This run uses the ASAP7 PDK with modified .lib files. The gates' delay, capacitance and power values were changed, so the results differ from those of the original ASAP7. The other PDK files (.lef, .gds, wire RC) are unchanged.

--- src/rtl/var_name_table.sv ---
// Variable name table: collects a null-terminated name byte stream, then looks up or defines a named value.
// Latency: terminator in cycle T -> Ready at T+k+2 (hit at entry k), T+ENTRIES+1 (miss), T+1 (name error).
// Backpressure: Ready low while busy; Start is ignored outside IDLE, NameByte is only accepted in COLLECT.
//
// Ports:
//   Clk, Rst             rising-edge clock, asynchronous active-high reset
//   Start/Define/ValueIn begin an operation; Define and ValueIn are latched when Start is accepted
//   NameByte/NameValid   name stream, 0x00 terminates the name
//   Ready                high in IDLE: results are valid and a new Start may be issued
//   Found/ValueOut       lookup/define hit and lookup result (ValueOut is 0 on miss)
//   Err/Full             empty or over-long name / define miss with no free slot
//   Count                number of valid entries
module var_name_table #(
    parameter int ENTRIES  = 8,
    parameter int NAME_LEN = 8,
    parameter int DATA_W   = 8
) (
    input  logic                           Clk,
    input  logic                           Rst,
    input  logic                           Start,
    input  logic                           Define,
    input  logic [DATA_W-1:0]              ValueIn,
    input  logic [7:0]                     NameByte,
    input  logic                           NameValid,
    output logic                           Ready,
    output logic                           Found,
    output logic [DATA_W-1:0]              ValueOut,
    output logic                           Err,
    output logic                           Full,
    output logic [$clog2(ENTRIES+1)-1:0]   Count
);

    localparam int CW   = $clog2(ENTRIES + 1);
    localparam int EW   = (ENTRIES > 1) ? $clog2(ENTRIES) : 1;
    localparam int IDXW = $clog2(NAME_LEN + 1);
    localparam int BSW  = (NAME_LEN > 1) ? $clog2(NAME_LEN) : 1;

    typedef logic [NAME_LEN-1:0][7:0] name_t;
    typedef enum logic [1:0] {IDLE, COLLECT, SEARCH} state_t;

    state_t              state;
    logic                define_q;
    logic [DATA_W-1:0]   value_q;
    name_t               name_buf;
    logic [IDXW-1:0]     idx;
    logic                ovf;
    logic [EW-1:0]       ent;
    logic [ENTRIES-1:0]  valid;

    // Storage contents are gated by the valid bits and need no reset.
    name_t               names  [ENTRIES];
    logic [DATA_W-1:0]   values [ENTRIES];

    logic                hit;
    logic                last;
    logic                room;
    logic [EW-1:0]       free_idx;
    logic                wr_hit;
    logic                wr_new;

    // Unused name bytes stay 0x00, so a full-width compare distinguishes "AB" from "ABC".
    assign hit  = valid[ent] && (names[ent] == name_buf);
    assign last = (ent == EW'(ENTRIES - 1));
    assign room = (Count < CW'(ENTRIES));

    // Lowest-index invalid slot.
    always_comb begin
        free_idx = '0;
        for (int i = ENTRIES - 1; i >= 0; i--) begin
            if (!valid[i]) begin
                free_idx = EW'(i);
            end
        end
    end

    assign wr_hit = (state == SEARCH) && hit && define_q;
    assign wr_new = (state == SEARCH) && !hit && last && define_q && room;

    assign Ready = (state == IDLE);

    always_ff @(posedge Clk) begin
        if (wr_hit) begin
            values[ent] <= value_q;
        end
        if (wr_new) begin
            names[free_idx]  <= name_buf;
            values[free_idx] <= value_q;
        end
    end

    always_ff @(posedge Clk or posedge Rst) begin
        if (Rst) begin
            state    <= IDLE;
            valid    <= '0;
            Count    <= '0;
            Found    <= 1'b0;
            ValueOut <= '0;
            Err      <= 1'b0;
            Full     <= 1'b0;
            define_q <= 1'b0;
            value_q  <= '0;
            name_buf <= '0;
            idx      <= '0;
            ovf      <= 1'b0;
            ent      <= '0;
        end else begin
            case (state)
                IDLE: begin
                    if (Start) begin
                        define_q <= Define;
                        value_q  <= ValueIn;
                        name_buf <= '0;
                        idx      <= '0;
                        ovf      <= 1'b0;
                        Found    <= 1'b0;
                        ValueOut <= '0;
                        Err      <= 1'b0;
                        Full     <= 1'b0;
                        state    <= COLLECT;
                    end
                end

                COLLECT: begin
                    if (NameValid) begin
                        if (NameByte != 8'h00) begin
                            if (idx < IDXW'(NAME_LEN)) begin
                                name_buf[idx[BSW-1:0]] <= NameByte;
                                idx                    <= idx + 1'b1;
                            end else begin
                                // Keep consuming until the terminator, then report the error.
                                ovf <= 1'b1;
                            end
                        end else if ((idx == '0) || ovf) begin
                            Err   <= 1'b1;
                            state <= IDLE;
                        end else begin
                            ent   <= '0;
                            state <= SEARCH;
                        end
                    end
                end

                SEARCH: begin
                    if (hit) begin
                        Found <= 1'b1;
                        if (!define_q) begin
                            ValueOut <= values[ent];
                        end
                        state <= IDLE;
                    end else if (last) begin
                        // Miss: Found/ValueOut already cleared at Start.
                        if (define_q) begin
                            if (room) begin
                                valid[free_idx] <= 1'b1;
                                Count           <= Count + 1'b1;
                            end else begin
                                Full <= 1'b1;
                            end
                        end
                        state <= IDLE;
                    end else begin
                        ent <= ent + 1'b1;
                    end
                end

                default: state <= IDLE;
            endcase
        end
    end

endmodule

--- config.mk ---
export PLATFORM = asap7
export DESIGN_NAME = var_name_table
export DESIGN_NICKNAME = d
export VERILOG_FILES = /design/src/rtl/var_name_table.sv
export SDC_FILE = /design/constraint.sdc
export NUM_CORES = 1
export LEC_CHECK = 0
export ABC_AREA = 1
export BUFFER_PORTS_ARGS = -buffer_cell BUFx4_ASAP7_75t_R
export CORE_UTILIZATION = 60
export CORNER = TC
export DETAILED_ROUTE_END_ITERATION = 16
export GPL_ROUTABILITY_DRIVEN = 0
export PLACE_DENSITY = 0.84
export SETUP_SLACK_MARGIN = 5.0
export SKIP_LAST_GASP = 1
export SLEW_MARGIN = 15
export SYNTH_ARGS = -nofsm -noshare
export SYNTH_HDL_FRONTEND = slang
export SYNTH_SLANG_ARGS = --single-unit
export TC_NLDM_LIB_FILES = /design/modified/asap7sc7p5t_AO_RVT_TT_nldm_211120.lib /design/modified/asap7sc7p5t_INVBUF_RVT_TT_nldm_220122.lib /design/modified/asap7sc7p5t_OA_RVT_TT_nldm_211120.lib /design/modified/asap7sc7p5t_SIMPLE_RVT_TT_nldm_211120.lib /design/modified/asap7sc7p5t_SEQ_RVT_TT_nldm_220123.lib
--- constraint.sdc ---
# times in ps, capacitances in fF
create_clock -name Clk -period 640 [get_ports Clk]
set_input_delay 64 -clock Clk [delete_from_list [all_inputs] [get_ports Clk]]
set_output_delay 64 -clock Clk [all_outputs]
set_load 2 [all_outputs]
--- asap7_excerpts/config.mk ---
# From asap7/config.mk (excerpt)
# The design's config.mk overrides what is set with ?=.
export DONT_USE_CELLS          = *x1p*_ASAP7* *xp*_ASAP7*
export DONT_USE_CELLS          += SDF* ICG*
export IO_PLACER_H             ?= M4
export IO_PLACER_V             ?= M5
export MIN_ROUTING_LAYER       ?= M2
export MIN_CLK_ROUTING_LAYER   ?= M4
export MAX_ROUTING_LAYER       ?= M7
--- asap7_excerpts/tech.lef ---
# From asap7/lef/asap7_tech_1x_201209.lef (excerpt)
LAYER M1
  TYPE ROUTING ;
  DIRECTION VERTICAL ;
  PITCH 0.036 ;
  WIDTH 0.018 ;
END M1
LAYER M2
  TYPE ROUTING ;
  DIRECTION HORIZONTAL ;
  WIDTH 0.018 ;
  PITCH 0.045 0.036 ;
END M2
LAYER M3
  TYPE ROUTING ;
  DIRECTION VERTICAL ;
  PITCH 0.036 ;
  WIDTH 0.018 ;
END M3
LAYER M4
  TYPE ROUTING ;
  DIRECTION HORIZONTAL ;
  PITCH 0.048 ;
  WIDTH 0.024 ;
END M4
LAYER M5
  TYPE ROUTING ;
  DIRECTION VERTICAL ;
  PITCH 0.048 ;
  WIDTH 0.024 ;
END M5
LAYER M6
  TYPE ROUTING ;
  DIRECTION HORIZONTAL ;
  PITCH 0.064 ;
  WIDTH 0.032 ;
END M6
LAYER M7
  TYPE ROUTING ;
  DIRECTION VERTICAL ;
  PITCH 0.064 ;
  WIDTH 0.032 ;
  TYPE ROUTING ;
  DIRECTION VERTICAL ;
END M7
# From asap7/lef/asap7sc7p5t_28_R_1x_220121a.lef (excerpt)
SITE asap7sc7p5t
  CLASS CORE ;
  SIZE 0.054 BY 0.270 ;
END asap7sc7p5t
--- asap7_excerpts/setRC.tcl ---
# From asap7/setRC.tcl (excerpt)
# kohm/um and fF/um, for estimates until the routed wires are extracted.
set_layer_rc -layer M2 -resistance 4.62311E-02 -capacitance 1.84542E-01
set_layer_rc -layer M3 -resistance 3.63251E-02 -capacitance 1.53955E-01
set_layer_rc -layer M4 -resistance 2.03083E-02 -capacitance 1.89434E-01
set_layer_rc -layer M5 -resistance 1.93005E-02 -capacitance 1.71593E-01
set_layer_rc -layer M6 -resistance 1.18619E-02 -capacitance 1.76146E-01
set_layer_rc -layer M7 -resistance 1.25311E-02 -capacitance 1.47030E-01
set_wire_rc -signal -resistance 3.23151E-02 -capacitance 1.73323E-01
set_wire_rc -clock -resistance 5.13971E-02 -capacitance 1.44549E-01
--- asap7_excerpts/modified/cells.lib ---
/* modified .lib (not the original values) */
/* Excerpt of the modified library that the flow read. Cells: for some kinds of gate, the type with
   the most total area after synthesis (run 1). It also covers part of the worst setup path after
   synthesis (run 1). Some of that path's arcs have their delay table, with only the index points
   near the path's slews and loads. Further tables are examples, with their first few index points
   only. Units and nominal conditions, the same in each file, are given once. Everything else is
   left out. */
/* /design/modified/asap7sc7p5t_AO_RVT_TT_nldm_211120.lib (modified) */
library (asap7sc7p5t_AO_RVT_TT_nldm_211120) {
  delay_model : table_lookup;
  capacitive_load_unit (1,ff);
  leakage_power_unit : "1pW";
  time_unit : "1ps";
  voltage_unit : "1V";
  input_threshold_pct_fall : 50;
  input_threshold_pct_rise : 50;
  nom_voltage : 0.7;
  output_threshold_pct_fall : 50;
  output_threshold_pct_rise : 50;
  slew_lower_threshold_pct_fall : 10;
  slew_lower_threshold_pct_rise : 10;
  slew_upper_threshold_pct_fall : 90;
  slew_upper_threshold_pct_rise : 90;
  lu_table_template (delay_template_7x7_x1) {
    variable_1 : input_net_transition;
    variable_2 : total_output_net_capacitance;
  }
  power_lut_template (power_template_7x7_x1) {
    variable_1 : input_transition_time;
    variable_2 : total_output_net_capacitance;
  }
  cell (AOI21x1_ASAP7_75t_R) {
    area : 0.11664;
    leakage_power () {
      value : 138.385;
    }
    pin (Y) {
      direction : output;
      function : "(!A1 * !B) + (!A2 * !B)";
      timing () {
        related_pin : "A1";
        timing_sense : negative_unate;
        timing_type : combinational;
        cell_fall (delay_template_7x7_x1) {
          index_1 ("10, 20");
          index_2 ("0.72, 1.44, 2.88, 5.76");
          values ( \
            "8.0595, 9.81061, 13.3203, 20.2301", \
            "10.3375, 12.4961, 16.1453, 22.9872" \
          );
        }
      }
      internal_power () {
        related_pin : "B";
        when : "(!A1 * !A2)";
        rise_power (power_template_7x7_x1) {
          index_1 ("5, 10, 20");
          index_2 ("0.36, 0.72");
          values ( \
            "0.289169, 0.293669", \
            "0.28262, 0.288216", \
            "0.282321, 0.282251" \
          );
        }
      }
    }
    pin (A1) {
      direction : input;
      capacitance : 1.3239;
    }
    pin (A2) {
      direction : input;
      capacitance : 1.14631;
    }
    pin (B) {
      direction : input;
      capacitance : 1.3499;
    }
  }
}
/* /design/modified/asap7sc7p5t_INVBUF_RVT_TT_nldm_220122.lib (modified) */
library (asap7sc7p5t_INVBUF_RVT_TT_nldm_211120) {
  lu_table_template (delay_template_7x7_x1) {
    variable_1 : input_net_transition;
    variable_2 : total_output_net_capacitance;
  }
  cell (BUFx2_ASAP7_75t_R) {
    area : 0.0729;
    leakage_power () {
      value : 84.5841;
    }
    pin (Y) {
      direction : output;
      function : "A";
    }
    pin (A) {
      direction : input;
      capacitance : 0.582364;
    }
  }
  cell (BUFx6f_ASAP7_75t_R) {
    area : 0.1458;
    pin (Y) {
      direction : output;
      function : "A";
      timing () {
        related_pin : "A";
        timing_sense : positive_unate;
        timing_type : combinational;
        cell_fall (delay_template_7x7_x1) {
          index_1 ("10, 20, 40");
          index_2 ("2.88, 5.76, 11.52");
          values ( \
            "21.5767, 24.3222, 28.9184", \
            "25.9377, 28.6443, 33.241", \
            "33.2739, 36.1148, 40.8712" \
          );
        }
      }
    }
    pin (A) {
      direction : input;
      capacitance : 1.31113;
    }
  }
  cell (INVx1_ASAP7_75t_R) {
    area : 0.04374;
    leakage_power () {
      value : 54.7399;
    }
    pin (Y) {
      direction : output;
      function : "!A";
    }
    pin (A) {
      direction : input;
      capacitance : 0.694319;
    }
  }
  cell (INVx2_ASAP7_75t_R) {
    area : 0.05832;
    pin (Y) {
      direction : output;
      function : "!A";
      timing () {
        related_pin : "A";
        timing_sense : negative_unate;
        timing_type : combinational;
        cell_rise (delay_template_7x7_x1) {
          index_1 ("10, 20, 40");
          index_2 ("1.44, 2.88");
          values ( \
            "8.8589, 11.9705", \
            "11.8456, 15.8565", \
            "15.9097, 21.4893" \
          );
        }
      }
    }
    pin (A) {
      direction : input;
      capacitance : 1.33595;
    }
  }
}
/* /design/modified/asap7sc7p5t_OA_RVT_TT_nldm_211120.lib (modified) */
library (asap7sc7p5t_OA_RVT_TT_nldm_211120) {
  lu_table_template (delay_template_7x7_x1) {
    variable_1 : input_net_transition;
    variable_2 : total_output_net_capacitance;
  }
  cell (OA21x2_ASAP7_75t_R) {
    area : 0.10206;
    leakage_power () {
      value : 149.37;
    }
    pin (Y) {
      direction : output;
      function : "(A1 * B) + (A2 * B)";
    }
    pin (A1) {
      direction : input;
      capacitance : 0.776558;
    }
    pin (A2) {
      direction : input;
      capacitance : 0.818847;
    }
    pin (B) {
      direction : input;
      capacitance : 0.801716;
    }
  }
  cell (OAI21x1_ASAP7_75t_R) {
    area : 0.11664;
    pin (Y) {
      direction : output;
      function : "(!A1 * !A2) + (!B)";
      timing () {
        related_pin : "A2";
        timing_sense : negative_unate;
        timing_type : combinational;
        cell_fall (delay_template_7x7_x1) {
          index_1 ("20, 40, 80");
          index_2 ("0.72, 1.44");
          values ( \
            "13.1205, 15.9278", \
            "16.5933, 19.9844", \
            "21.1253, 25.6635" \
          );
        }
      }
    }
    pin (A1) {
      direction : input;
      capacitance : 1.55736;
    }
    pin (A2) {
      direction : input;
      capacitance : 1.3335;
    }
    pin (B) {
      direction : input;
      capacitance : 1.75097;
    }
  }
}
/* /design/modified/asap7sc7p5t_SIMPLE_RVT_TT_nldm_211120.lib (modified) */
library (asap7sc7p5t_SIMPLE_RVT_TT_nldm_211120) {
  lu_table_template (delay_template_7x7_x1) {
    variable_1 : input_net_transition;
    variable_2 : total_output_net_capacitance;
  }
  power_lut_template (power_template_7x7_x1) {
    variable_1 : input_transition_time;
    variable_2 : total_output_net_capacitance;
  }
  cell (AND2x2_ASAP7_75t_R) {
    area : 0.08748;
    leakage_power () {
      value : 133.31;
    }
    pin (Y) {
      direction : output;
      function : "(A * B)";
    }
    pin (A) {
      direction : input;
      capacitance : 0.623491;
    }
    pin (B) {
      direction : input;
      capacitance : 0.678955;
    }
  }
  cell (AND4x2_ASAP7_75t_R) {
    area : 0.11664;
    pin (Y) {
      direction : output;
      function : "(A * B * C * D)";
      timing () {
        related_pin : "D";
        timing_sense : positive_unate;
        timing_type : combinational;
        cell_rise (delay_template_7x7_x1) {
          index_1 ("5, 10");
          index_2 ("1.44, 2.88, 5.76");
          values ( \
            "23.3028, 26.3757, 31.3574", \
            "23.9182, 26.9922, 31.9752" \
          );
        }
      }
    }
    pin (A) {
      direction : input;
      capacitance : 0.766392;
    }
    pin (B) {
      direction : input;
      capacitance : 0.71099;
    }
    pin (C) {
      direction : input;
      capacitance : 0.707801;
    }
    pin (D) {
      direction : input;
      capacitance : 0.729903;
    }
  }
  cell (NAND2x1_ASAP7_75t_R) {
    area : 0.08748;
    leakage_power () {
      value : 52.9166;
    }
    pin (Y) {
      direction : output;
      function : "(!A) + (!B)";
    }
    pin (A) {
      direction : input;
      capacitance : 1.0694;
    }
    pin (B) {
      direction : input;
      capacitance : 1.06956;
    }
  }
  cell (NAND2x2_ASAP7_75t_R) {
    area : 0.1458;
    pin (Y) {
      direction : output;
      function : "(!A) + (!B)";
      timing () {
        related_pin : "B";
        timing_sense : negative_unate;
        timing_type : combinational;
        cell_rise (delay_template_7x7_x1) {
          index_1 ("10, 20");
          index_2 ("5.76, 11.52");
          values ( \
            "19.9913, 32.0524", \
            "23.7135, 35.722" \
          );
        }
      }
    }
    pin (A) {
      direction : input;
      capacitance : 2.07581;
    }
    pin (B) {
      direction : input;
      capacitance : 2.20268;
    }
  }
  cell (NOR2x1_ASAP7_75t_R) {
    area : 0.08748;
    leakage_power () {
      value : 61.5471;
    }
    pin (Y) {
      direction : output;
      function : "(!A * !B)";
      internal_power () {
        related_pin : "B";
        rise_power (power_template_7x7_x1) {
          index_1 ("5, 10");
          index_2 ("0.72, 1.44, 2.88");
          values ( \
            "0.214396, 0.218598, 0.221617", \
            "0.207599, 0.214064, 0.215858" \
          );
        }
      }
    }
    pin (A) {
      direction : input;
      capacitance : 1.02139;
    }
    pin (B) {
      direction : input;
      capacitance : 1.03752;
    }
  }
  cell (NOR3x2_ASAP7_75t_R) {
    area : 0.2916;
    pin (Y) {
      direction : output;
      function : "(!A * !B * !C)";
      timing () {
        related_pin : "A";
        timing_sense : negative_unate;
        timing_type : combinational;
        cell_fall (delay_template_7x7_x1) {
          index_1 ("40, 80");
          index_2 ("1.44, 2.88, 5.76, 11.52");
          values ( \
            "11.2395, 13.8941, 18.1517, 24.6566", \
            "14.8961, 18.4107, 24.0113, 32.725" \
          );
        }
      }
    }
    pin (A) {
      direction : input;
      capacitance : 2.71611;
    }
    pin (B) {
      direction : input;
      capacitance : 2.65622;
    }
    pin (C) {
      direction : input;
      capacitance : 2.45033;
    }
  }
  cell (TIEHIx1_ASAP7_75t_R) {
    area : 0.04374;
    leakage_power () {
      value : 0.648856;
    }
    pin (H) {
      direction : output;
      function : "1";
    }
  }
  cell (XOR2x2_ASAP7_75t_R) {
    area : 0.16038;
    leakage_power () {
      value : 119.647;
    }
    pin (Y) {
      direction : output;
      function : "(A * !B) + (!A * B)";
      timing () {
        related_pin : "A";
        timing_sense : positive_unate;
        timing_type : combinational;
        when : "!B";
        cell_rise (delay_template_7x7_x1) {
          index_1 ("5, 10");
          index_2 ("1.44, 2.88, 5.76");
          values ( \
            "20.8296, 24.3622, 30.4165", \
            "21.9204, 25.4506, 31.5048" \
          );
        }
      }
    }
    pin (A) {
      direction : input;
      capacitance : 0.994504;
    }
    pin (B) {
      direction : input;
      capacitance : 1.04979;
    }
  }
}
/* /design/modified/asap7sc7p5t_SEQ_RVT_TT_nldm_220123.lib (modified) */
library (asap7sc7p5t_SEQ_RVT_TT_nldm_220123) {
  lu_table_template (delay_template_7x7) {
    variable_1 : input_net_transition;
    variable_2 : total_output_net_capacitance;
  }
  power_lut_template (passive_power_template_7x1) {
    variable_1 : input_transition_time;
  }
  cell (DFFASRHQNx1_ASAP7_75t_R) {
    area : 0.37908;
    pin (QN) {
      direction : output;
      function : "IQN";
      timing () {
        related_pin : "CLK";
        timing_sense : non_unate;
        timing_type : rising_edge;
        cell_fall (delay_template_7x7) {
          index_1 ("5, 10, 20");
          index_2 ("2.88, 5.76, 11.52");
          values ( \
            "48.3956, 58.0646, 73.6272", \
            "49.6407, 59.3096, 74.8757", \
            "52.0605, 61.7311, 77.2985" \
          );
        }
      }
    }
    pin (CLK) {
      direction : input;
      capacitance : 0.657317;
    }
    pin (D) {
      direction : input;
      capacitance : 0.797584;
    }
    pin (RESETN) {
      direction : input;
      capacitance : 1.0505;
    }
    pin (SETN) {
      direction : input;
      capacitance : 1.53282;
    }
    ff (IQN,IQNN) {
      clear : "!SETN";
      clocked_on : "CLK";
      next_state : "!D";
      preset : "!RESETN";
    }
  }
  cell (DFFHQNx1_ASAP7_75t_R) {
    area : 0.2916;
    leakage_power () {
      value : 112.571;
    }
    pin (QN) {
      direction : output;
      function : "IQN";
    }
    pin (CLK) {
      direction : input;
      capacitance : 0.674125;
      internal_power () {
        when : "(!D * !QN)";
        fall_power (passive_power_template_7x1) {
          index_1 ("5, 10");
          values ( \
            "0.602529, 0.598925" \
          );
        }
      }
    }
    pin (D) {
      direction : input;
      capacitance : 0.793527;
    }
    ff (IQN,IQNN) {
      clocked_on : "CLK";
      next_state : "!D";
    }
  }
}
The following results are with the modified .lib, not the original.
Word-level counts from Yosys, hierarchy flattened. Memories as Yosys holds them, arrays and structs flattened. Cells that the tools add are included.

Logic and storage cells: 147. Memories: 2. Input port bits: 21. Output and inout port bits: 16. Register bits after elaboration: 106. Bits in writable memories: 576.

Bitwise logic cells: 2. Reductions and logical operators: 28. $add $sub $neg: 3. Order comparisons: 7. Equal/unequal tests: 20. Multiplexer cells: 65.

Memory list: names (words 8, bits a word 64, read ports 1, clocked after memory_dff 0, write ports 1, RTL line 51) `name_t names [ENTRIES];`; values (words 8, bits a word 8, read ports 1, clocked after memory_dff 0, write ports 1, RTL line 52) `logic [DATA_W-1:0] values [ENTRIES];`.

Operator list (number): 64-bit 2-to-1 mux (4); 64-bit one-hot mux with 2 select lines (1); 64-bit bitwise mux (1); 64-bit equality test (1); 3-bit 2-to-1 mux (14); 8-bit 2-to-1 mux (5); 2-bit != test (second input constant) (15); 8-bit demux with 3-bit select (1); 5-bit AND reduction (4); 1-bit 2-to-1 mux (19); 4-bit 2-to-1 mux (4); 8-bit one-hot mux with 2 select lines (1); 3-bit by 4-bit < comparator with 1-bit output (second input constant) (3); 2-bit 2-to-1 mux (6); 6-bit AND reduction (2); 1-bit logical AND (9); 4-bit by 1-bit adder with 4-bit output (second input constant) (2); 4-bit < comparator (second input constant) (2); 8-bit OR (1); 1-bit one-hot mux with 2 select lines (4); 4-bit one-hot mux with 2 select lines (1); 4-bit AND reduction (2); 8-bit nonzero test (1); 8-bit OR reduction (1); 18 further kinds (21).

Logic depth before layout (Yosys ltp). Gate-level depths: netlist (run 1).

Depth after elaboration: 13. Gate-level depth with buffers: 24. Depth with buffers taken out: 21.

Worst setup path before layout (run 1). No wires, ideal clock.

Kind: register -> register. From: register ent[0]. To: memory names[7][57] (netlist name). Setup time: 14.6 ps. Data required time: 625.4 ps. Arrival time: 440.5 ps. Path slack: 184.9 ps. Cell stages (with the launch flop): 23. Path buffers: 5. Cell sequence: DFFASRHQNx1 INVx3 NOR2x2 INVx2 BUFx6f BUFx4f OAI21x1 NOR2x1 NOR2x1 NOR2x1 NOR2x1 NOR2x1 AND2x2 AND4x2 AOI21x1 BUFx6f NAND2x2 NOR3x2 BUFx12f BUFx12f NOR2x1 AOI21x1 INVx2.

Word-level cells in the longest chain between the ends: 10. Elaborated cells on any way between the ends: 13.

RTL lines: start, declared (RTL line 47) `logic [EW-1:0] ent;`; start signal, assigned (RTL line 162) `ent <= ent + 1'b1;`; memory read 8 x 64 bit / 1-bit binary-select mux with 3-bit select (equally long branches); 64-bit equality test / 1-bit 2-to-1 mux (equally long branches) (RTL line 62) `assign hit = valid[ent] && (names[ent] == name_buf);`; 1-bit logical AND (RTL line 62); 1-bit logical NOT (RTL line 77) `assign wr_new = (state == SEARCH) && !hit && last && define_q && room;`; 1-bit logical AND (RTL line 77); 1-bit logical AND (*) (3 in a row) (RTL line 77); 1-bit 2-to-1 mux (*) (RTL line 85) `if (wr_new) begin`; 1-bit 2-to-1 mux (implied by the code) (*) (RTL line 86) `names[free_idx] <= name_buf;`; end, declared (RTL line 51).

Every way passes the cells marked *; elsewhere a longest branch is shown, timed or not. The select of a mux whose other input is x is not followed.

Worst setup path in the final report (run 1).
From: register ent[0]. To: memory names[0][51] (netlist name).

The elaborated chain is that of the path after synthesis.

Cells and area after synthesis (run 1), for the excerpt's cell types.
Instances and area: DFFHQNx1 (number 576, area 167.962 um^2); NOR2x1 (number 1122, area 98.153 um^2); AOI21x1 (number 559, area 65.202 um^2); DFFASRHQNx1 (number 106, area 40.182 um^2); INVx1 (number 770, area 33.680 um^2); AND2x2 (number 249, area 21.783 um^2); BUFx2 (number 99, area 7.217 um^2); BUFx6f (number 42, area 6.124 um^2); NAND2x1 (number 66, area 5.774 um^2); INVx2 (number 75, area 4.374 um^2); OA21x2 (number 40, area 4.082 um^2); NOR3x2 (number 5, area 1.458 um^2); XOR2x2 (number 7, area 1.123 um^2); OAI21x1 (number 6, area 0.700 um^2); NAND2x2 (number 1, area 0.146 um^2); AND4x2 (number 1, area 0.117 um^2); TIEHIx1 (number 1, area 0.044 um^2); other types (20) (number 813, area 100.966 um^2); all cells (number 4538, area 559.085 um^2).

Cell delays on the worst setup path before layout (run 1). No wires, ideal clock.

Kind: register -> register. Clock arrival at the launching flip-flop: 0.0 ps.

Arc by arc: DFFASRHQNx1 (pins CLK -> QN, edge in and out rise -> fall, input transition 0.0 ps, load capacitance 3.98 fF, cell delay 50.8 ps); INVx3 (pins A -> Y, edge in and out fall -> rise, input transition 32.5 ps, load capacitance 8.06 fF, cell delay 26.0 ps); NOR2x2 (pins B -> Y, edge in and out rise -> fall, input transition 32.7 ps, load capacitance 3.83 fF, cell delay 13.0 ps); INVx2 (pins A -> Y, edge in and out fall -> rise, input transition 13.8 ps, load capacitance 1.89 fF, cell delay 11.1 ps); BUFx6f (pins A -> Y, edge in and out rise -> rise, input transition 12.7 ps, load capacitance 10.70 fF, cell delay 28.5 ps); BUFx4f (pins A -> Y, edge in and out rise -> rise, input transition 24.4 ps, load capacitance 8.77 fF, cell delay 35.4 ps); OAI21x1 (pins A2 -> Y, edge in and out rise -> fall, input transition 28.6 ps, load capacitance 1.04 fF, cell delay 15.9 ps); NOR2x1 (pins B -> Y, edge in and out fall -> rise, input transition 18.0 ps, load capacitance 2.23 fF, cell delay 12.0 ps); NOR2x1 (pins A -> Y, edge in and out rise -> fall, input transition 16.4 ps, load capacitance 1.04 fF, cell delay 8.9 ps); NOR2x1 (pins B -> Y, edge in and out fall -> rise, input transition 9.2 ps, load capacitance 1.04 fF, cell delay 7.0 ps); NOR2x1 (pins B -> Y, edge in and out rise -> fall, input transition 16.0 ps, load capacitance 1.02 fF, cell delay 7.7 ps); NOR2x1 (pins A -> Y, edge in and out fall -> rise, input transition 8.5 ps, load capacitance 0.68 fF, cell delay 6.8 ps); AND2x2 (pins B -> Y, edge in and out rise -> rise, input transition 7.2 ps, load capacitance 0.73 fF, cell delay 11.9 ps); AND4x2 (pins D -> Y, edge in and out rise -> rise, input transition 5.7 ps, load capacitance 3.35 fF, cell delay 27.3 ps); AOI21x1 (pins A1 -> Y, edge in and out rise -> fall, input transition 16.6 ps, load capacitance 2.07 fF, cell delay 13.2 ps); BUFx6f (pins A -> Y, edge in and out fall -> fall, input transition 19.2 ps, load capacitance 9.69 fF, cell delay 31.4 ps); NAND2x2 (pins B -> Y, edge in and out fall -> rise, input transition 19.2 ps, load capacitance 6.50 fF, cell delay 25.0 ps); NOR3x2 (pins A -> Y, edge in and out rise -> fall, input transition 40.1 ps, load capacitance 3.86 fF, cell delay 15.4 ps); BUFx12f (pins A -> Y, edge in and out fall -> fall, input transition 24.4 ps, load capacitance 20.56 fF, cell delay 34.7 ps); BUFx12f (pins A -> Y, edge in and out fall -> fall, input transition 22.2 ps, load capacitance 10.79 fF, cell delay 29.7 ps); NOR2x1 (pins B -> Y, edge in and out fall -> rise, input transition 14.6 ps, load capacitance 1.35 fF, cell delay 8.9 ps); AOI21x1 (pins B -> Y, edge in and out rise -> fall, input transition 11.5 ps, load capacitance 1.33 fF, cell delay 8.7 ps); INVx2 (pins A -> Y, edge in and out fall -> rise, input transition 27.1 ps, load capacitance 0.79 fF, cell delay 11.2 ps).

Arrival time: 440.5 ps. Data required time: 625.4 ps. Path slack: 184.9 ps.

The following results are with the modified .lib, not the original.
==> results.json, run 1 <==
{
  "dr.pass1.iters": 5,
  "slowest_delay_ps": 77,
  "die_x_microns": 32.5,
  "final_common_cell": "NOR2x1",
  "critPathLaunchType": "flip-flop",
  "start_util_pct": 60.7,
  "synth_warnings": 1,
  "cts-buffers-inserted": 40,
  "slew_viol_final": 0,
  "fin_area_sq_um": 582,
  "required_ps": 755,
  "std_cell_rows": 112,
  "wl_m4_microns": 1370,
  "critPathMaxFanout": 89,
  "gr-total-overflow": 0,
  "final_layout_size_suffix_gt1_share_pct": 13.8,
  "fin_cells": 4892,
  "dr.first_iter.drc_count": 566,
  "die_area_sq_mm": 0.00106,
  "status": "complete, no violations",
  "hold_slack_ps": 9.48,
  "max_freq_mhz": 1630,
  "arrival_ps": 727,
  "path_class": "flip-flop to flip-flop",
  "slew_headroom_pct": 32.9,
  "synthDistinctLibCells": 37,
  "num_antenna_cells": 0,
  "finClkSkew_ps": 14.7,
  "tritoncts": "built",
  "grt_max_degree": 99,
  "fillers": 4473,
  "path_clk_slew_ps": 24,
  "async_flop_share_pct": 15.5,
  "num_vias": 35500,
  "critPathMostFrequentCell": "NOR2x1",
  "grt_pass1_vias": 32100,
  "netlist_area_sq_um": 559,
  "rsz0062_at_grt": "no",
  "yosys_most_used_dff": "DFFHQNx1",
  "dp_hpwl_microns": 6880,
  "setup_tns_ps": 0,
  "syn_to_final_growth_pct": 4.07,
  "clock_latency_ps": 128,
  "m2_length_microns": 3870,
  "register_area_sq_um": 208,
  "cp-end-kind": "flip-flop",
  "setup_violations": 0,
  "route.detailed.drc": 0,
  "drt-total-wl_microns": 10800,
  "syn_inst": 4538,
  "clkSinkCount": 682,
  "io_pins": 37,
  "multi_input_area_sq_um": 285,
  "yosysSeqAreaShare_pct": 37.2,
  "fin_crit_ps": 612,
  "track_usage_pct": 12.2,
  "core_area_sq_um": 921,
  "tightest_slew_ps": 215,
  "most-common-layout-cells": "NOR2x1 (1122), INVx1 (770), DFFHQNx1 (576), AOI21x1 (559), NOR3x1 (269)",
  "ant_nets": 0,
  "ys_seq_elements": 682,
  "path_cells": "BUFx24 -> AND2x2 -> NOR2x1 -> AND2x2 -> NOR3x1 -> NOR2x1 -> NOR2x1 -> NOR2x1 -> NOR2x1 -> NAND2x1 -> NOR2x1 -> NAND2x1 -> NOR3x1 -> AOI21x1 -> AND3x1 -> INVx1 -> NOR2x1 -> BUFx24 -> NOR2x1 -> AO21x1",
  "p_per_area_mw_per_mm2": 6830,
  "maxCapViolCount": 0,
  "slowest_stage": "DFFASRHQNx1",
  "dpl_cell_area_sq_um": 563,
  "wl_per_cell_microns": 2.21,
  "grt_first_pass_wirelength_microns": 16900,
  "place_inst": 4789,
  "die_h_microns": 32.5,
  "cts_root_buffer": "BUFx8",
  "hold_path_class": "input pin to asynchronous set/reset pin",
  "fin_nets": 4602,
  "syn_avg_cell_area_sq_um": 0.123,
  "fin_crit_sh_pct": 95.7,
  "port_buffers": 36,
  "cts_buffer_depth": 3,
  "vias_per_cell": 7.25,
  "finalHoldViolations": 0,
  "finalPower_uw": 3970,
  "p_leak_uw": 0.419,
  "wl_m3_microns": 5450,
  "h-tree-depth": 2,
  "peakVddDrop_v": 0.00328
}
report_power, final:
group | internal [uW] | total (uW) | switching, uW
logic | 422 | 1310 | 893
registers | 1420 | 1530 | 104
clock network | 554 | 1130 | 577
cell type report:
type	instances	share of cell area (%)
clock inverter	17	0.301
tie	106	0.797
inverter	847	6.61
clock buffer	55	2.49
sequential	682	35.8
multi-input combinational	2733	48.9
tap	281	1.41
timing repair buffer	171	3.69
state kept, by name, indices dropped and copies added, names as in the netlist:
| signal | count |
|---|---|
| names | 512 |
| name_buf | 64 |
| values | 64 |
| ValueOut | 8 |
| valid | 8 |
| value_q | 8 |
| Count | 4 |
| idx | 4 |
| ent | 3 |
| state | 2 |
| Err | 1 |
| Found | 1 |
| Full | 1 |
| define_q | 1 |
| ovf | 1 |
through the flow:
stage               util (%)  setup WS (ps)
CTS                     63.1           30.0
global placement        61.1           48.1
floorplan                  -            128
detailed placement      61.1           40.9
finish                  63.2           27.8
global route            63.2           11.4
layer usage:
layer  part of all wire, %  global-route usage [%]  up-vias
M5                     1.4                    1.31        0
M2                      36                    29.5    19400
M3                      50                    25.8     2049
M6                       0                       0        0
M7                       0                       0        -
M4                      13                    2.48      146
M1                       -                       -    13900
cells in the mapped netlist, types with 2 or more instances:
master | instances | area, sq um
AND2x2 | 249 | 21.8
AND3x1 | 142 | 12.4
AND4x1 | 4 | 0.408
AO21x1 | 148 | 12.9
AO221x1 | 14 | 2.04
AO22x1 | 2 | 0.262
AO32x1 | 2 | 0.233
AOI211x1 | 24 | 4.20
AOI21x1 | 559 | 65.2
AOI221x1 | 3 | 0.612
AOI22x1 | 56 | 8.16
BUFx12f | 9 | 2.36
BUFx2 | 99 | 7.22
BUFx3 | 77 | 6.74
BUFx4f | 43 | 5.02
BUFx5 | 4 | 0.467
BUFx6f | 42 | 6.12
DFFASRHQNx1 | 106 | 40.2
DFFHQNx1 | 576 | 168
INVx1 | 770 | 33.7
INVx2 | 75 | 4.37
NAND2x1 | 66 | 5.77
NOR2x1 | 1122 | 98.2
NOR2x2 | 3 | 0.437
NOR3x1 | 269 | 43.1
NOR3x2 | 5 | 1.46
OA211x2 | 9 | 1.05
OA21x2 | 40 | 4.08
OAI21x1 | 6 | 0.700
XOR2x2 | 7 | 1.12
worst paths after layout:
check                                         from                        to  slack (ps)  cells after the start
max in group asynchronous                      Rst   ValueOut[4]$_DFFE_PP0P_         477                      4
min in group Clk                       NameByte[3]  name_buf[59]$_DFFE_PP0P_          12                      4
setup reg to reg                ent[0]$_DFFE_PP0P_    names[0][51]$_DFFE_PP_          28                     20
setup / recovery                ent[0]$_DFFE_PP0P_    names[0][51]$_DFFE_PP_          28                     20
hold / removal                                 Rst  name_buf[47]$_DFFE_PP0P_           9                      3
hold reg to reg            ValueOut[6]$_DFFE_PP0P_   ValueOut[6]$_DFFE_PP0P_          43                      1
worst max-delay path: cells and delay by family (launching register included):
family                 cells  cell delay, ps
AOI/OAI and AO/OA          2              61
DFF                        1              77
buffers and inverters      3             125
and+or+nand+nor           15             246
kinds of logic (layout without fill, tap and decap cells):
family | Yosys count | in the layout | synth area share, %
buf+inv | 1122 | 1090 | 11.8
compound gates | 863 | 863 | 17.8
flops | 682 | 682 | 37.2
xor+xnor | 7 | 7 | 0.201
simple gates | 1863 | 1863 | 32.9
other cells | 1 | 106 | 0.00782
repair_timing:
item | in CTS | in global routing
hold endpoints to repair | 45 | 0
setup endpoints to repair | 0 | 118
resized for setup | 0 | 2
setup buffers | 0 | 3
hold buffers | 28 | 0
Note: power is estimated with default switching activity, not from simulation.
==> run 2: changes to the inputs <==
--- a/config.mk
+++ b/config.mk
@@ -6,12 +6,12 @@
 export NUM_CORES = 1
 export LEC_CHECK = 0
 export ABC_AREA = 1
-export BUFFER_PORTS_ARGS = -buffer_cell BUFx4_ASAP7_75t_R
 export CORE_UTILIZATION = 60
 export CORNER = TC
 export DETAILED_ROUTE_END_ITERATION = 16
+export DONT_BUFFER_PORTS = 1
 export GPL_ROUTABILITY_DRIVEN = 0
-export PLACE_DENSITY = 0.84
+export PLACE_DENSITY = 0.83
 export SETUP_SLACK_MARGIN = 5.0
 export SKIP_LAST_GASP = 1
 export SLEW_MARGIN = 15
The following results are with the modified .lib, not the original.
==> run 2 against run 1 <==
  * Non-clock buffer count is 4 higher
  * First-iteration DRC count increased by 9.7%
  * Register-to-register slack got worse by 22 ps
  * Routed wire length up 1.5%
  * Global-route usage up 0.15 points
  * Worst setup slack lost 22 ps
  * Core utilization about the same
  * Sequential power about the same
  * Critical endpoint is now names[6][35]$_DFFE_PP_
  * Largest cell class unchanged
  * Largest power group unchanged
  * Highest routed layer unchanged
==> results.json, run 2 (synthesis results as in run 1) <==
{
  "final_layout_size_suffix_gt1_share_pct": 13.9,
  "wl_per_cell_microns": 2.25,
  "cts_root_buffer": "BUFx8",
  "ant_nets": 0,
  "clkSinkCount": 682,
  "finalHoldViolations": 0,
  "most-common-layout-cells": "NOR2x1 (1122), INVx1 (769), DFFHQNx1 (576), AOI21x1 (559), NOR3x1 (269)",
  "max_freq_mhz": 1580,
  "fin_nets": 4606,
  "p_leak_uw": 0.419,
  "die_area_sq_mm": 0.00106,
  "dp_hpwl_microns": 6940,
  "setup_violations": 0,
  "finClkSkew_ps": 17.4,
  "path_clk_slew_ps": 25,
  "reg2reg_depth": 22,
  "tightest_slew_ps": 193,
  "setup_tns_ps": 0,
  "maxCapViolCount": 0,
  "required_ps": 753,
  "dr.pass1.iters": 4,
  "largest_registers": "names (512), name_buf (64), values (64)",
  "fin_crit_ps": 634,
  "start_util_pct": 60.7,
  "p_per_area_mw_per_mm2": 6780,
  "h-tree-depth": 2,
  "hold_slack_ps": 6.69,
  "cts_buffer_depth": 3,
  "vias_per_cell": 7.29,
  "dr.first_iter.drc_count": 621,
  "gr-total-overflow": 0,
  "status": "complete, no violations",
  "post-route-util_pct": 63.2,
  "grt_max_degree": 74,
  "io_pins": 37,
  "slew_headroom_pct": 39.7,
  "hold_path_class": "input pin to asynchronous set/reset pin",
  "route.detailed.drc": 0,
  "cp-end-kind": "flip-flop",
  "final.setup.worst_slack_ps": 6.25,
  "critPathMaxFanout": 54,
  "path_class": "flip-flop to flip-flop",
  "grt_first_pass_wirelength_microns": 17000,
  "final_common_cell": "NOR2x1",
  "arrival_ps": 747,
  "cts-buffers-inserted": 40,
  "port_buffers": 0,
  "num_antenna_cells": 0,
  "track_usage_pct": 12.3,
  "largest_reg_flops": 512,
  "largest_register": "names",
  "dp_slack_ps": 54.2,
  "peakVddDrop_v": 0.00306,
  "clock_latency_ps": 131,
  "drt-total-wl_microns": 11000,
  "critPathLaunchType": "flip-flop",
  "std_cell_rows": 112,
  "grt_pass1_vias": 32200,
  "rsz0062_at_grt": "no",
  "syn_to_final_growth_pct": 4.06,
  "slew_viol_final": 0,
  "core_area_sq_um": 921,
  "die_x_microns": 32.5,
  "num_vias": 35700,
  "tritoncts": "built",
  "die_h_microns": 32.5,
  "fin_crit_sh_pct": 99.0
}
run 2: cell types whose count changed in the layout (fill, tap and decap cells not counted), moves of 3 or more:
| cell | change |
|---|---|
| BUFx3 | -10 |
| INVx6 | -3 |
| INVx3 | +3 |
| BUFx4 | -37 |
| INVx2 | +4 |
| BUFx6f | +9 |
| BUFx2 | +39 |
run 2: per-layer routing:
metal / routed length (microns) / track usage [%] / vias to the layer above
M1: - / - / 13900
M2: 3890 / 29.3 / 19600
M3: 5610 / 26.6 / 2086
M4: 1360 / 2.38 / 117
M5: 134 / 1.25 / 0
M6: 0 / 0 / 0
M7: 0 / 0 / -
run 2: final cells by class:
class | count | area, sq um
inverters | 847 | 38.5
well taps | 281 | 8.19
multi-input cells | 2733 | 285
flip-flops and latches | 682 | 208
clock buffers | 51 | 13.8
fillers | 4457 | 339
tie cells | 106 | 4.64
repair buffers | 175 | 21.4
clock inverters | 23 | 2.42
run 2: critical path, cell delays in order, from the launching register on:
cell and delay, ps:
DFFASRHQNx1 75, BUFx6f 51, BUFx6f 60, NOR2x1 21, NOR2x1 10, NOR2x1 7, NOR2x1 10, NOR2x1 11
NOR2x1 9, NOR2x1 7, NOR2x1 8, NOR2x1 9, NAND2x1 15, NOR2x1 11, NAND2x1 17, NOR3x1 18
AOI21x1 25, BUFx3 45, AND3x1 37, BUFx24 46, NOR2x1 21, AOI21x1 14, INVx1 13
run 2: path summary, 6_finish.rpt:
kind | slack, ps | end | start
worst min-delay path | 7 | valid[6]$_DFFE_PP0P_ | Rst
worst max register to register | 6 | names[6][35]$_DFFE_PP_ | ent[0]$_DFFE_PP0P_
worst min register to register | 43 | ValueOut[0]$_DFFE_PP0P_ | ValueOut[0]$_DFFE_PP0P_
max in group asynchronous | 565 | name_buf[16]$_DFFE_PP0P_ | Rst
min in group Clk | 8 | value_q[2]$_DFFE_PP0P_ | ValueIn[2]
worst max-delay path | 6 | names[6][35]$_DFFE_PP_ | ent[0]$_DFFE_PP0P_
run 2: power by group:
part / internal, uW / leakage [uW] / total (uW) / switching [uW]
registers: 1420 / 0.0678 / 1530 / 104
logic: 406 / 0.336 / 1300 / 896
clock network: 534 / 0.0158 / 1120 / 582
total: 2360 / 0.419 / 3940 / 1580
run 2: timing repair:
item                      4_1_cts  5_1_grt
hold buffers                   66        0
hold endpoints to repair      106        0
setup buffers                   0        0
run 2: stage by stage:
step	cells	power (uW)	instance area, sq um
finish	4898	3940	582
global route	4898	4040	582
CTS	4898	3940	582
detailed placement	4758	2840	561
global placement	4758	2830	561
floorplan	4643	2720	564
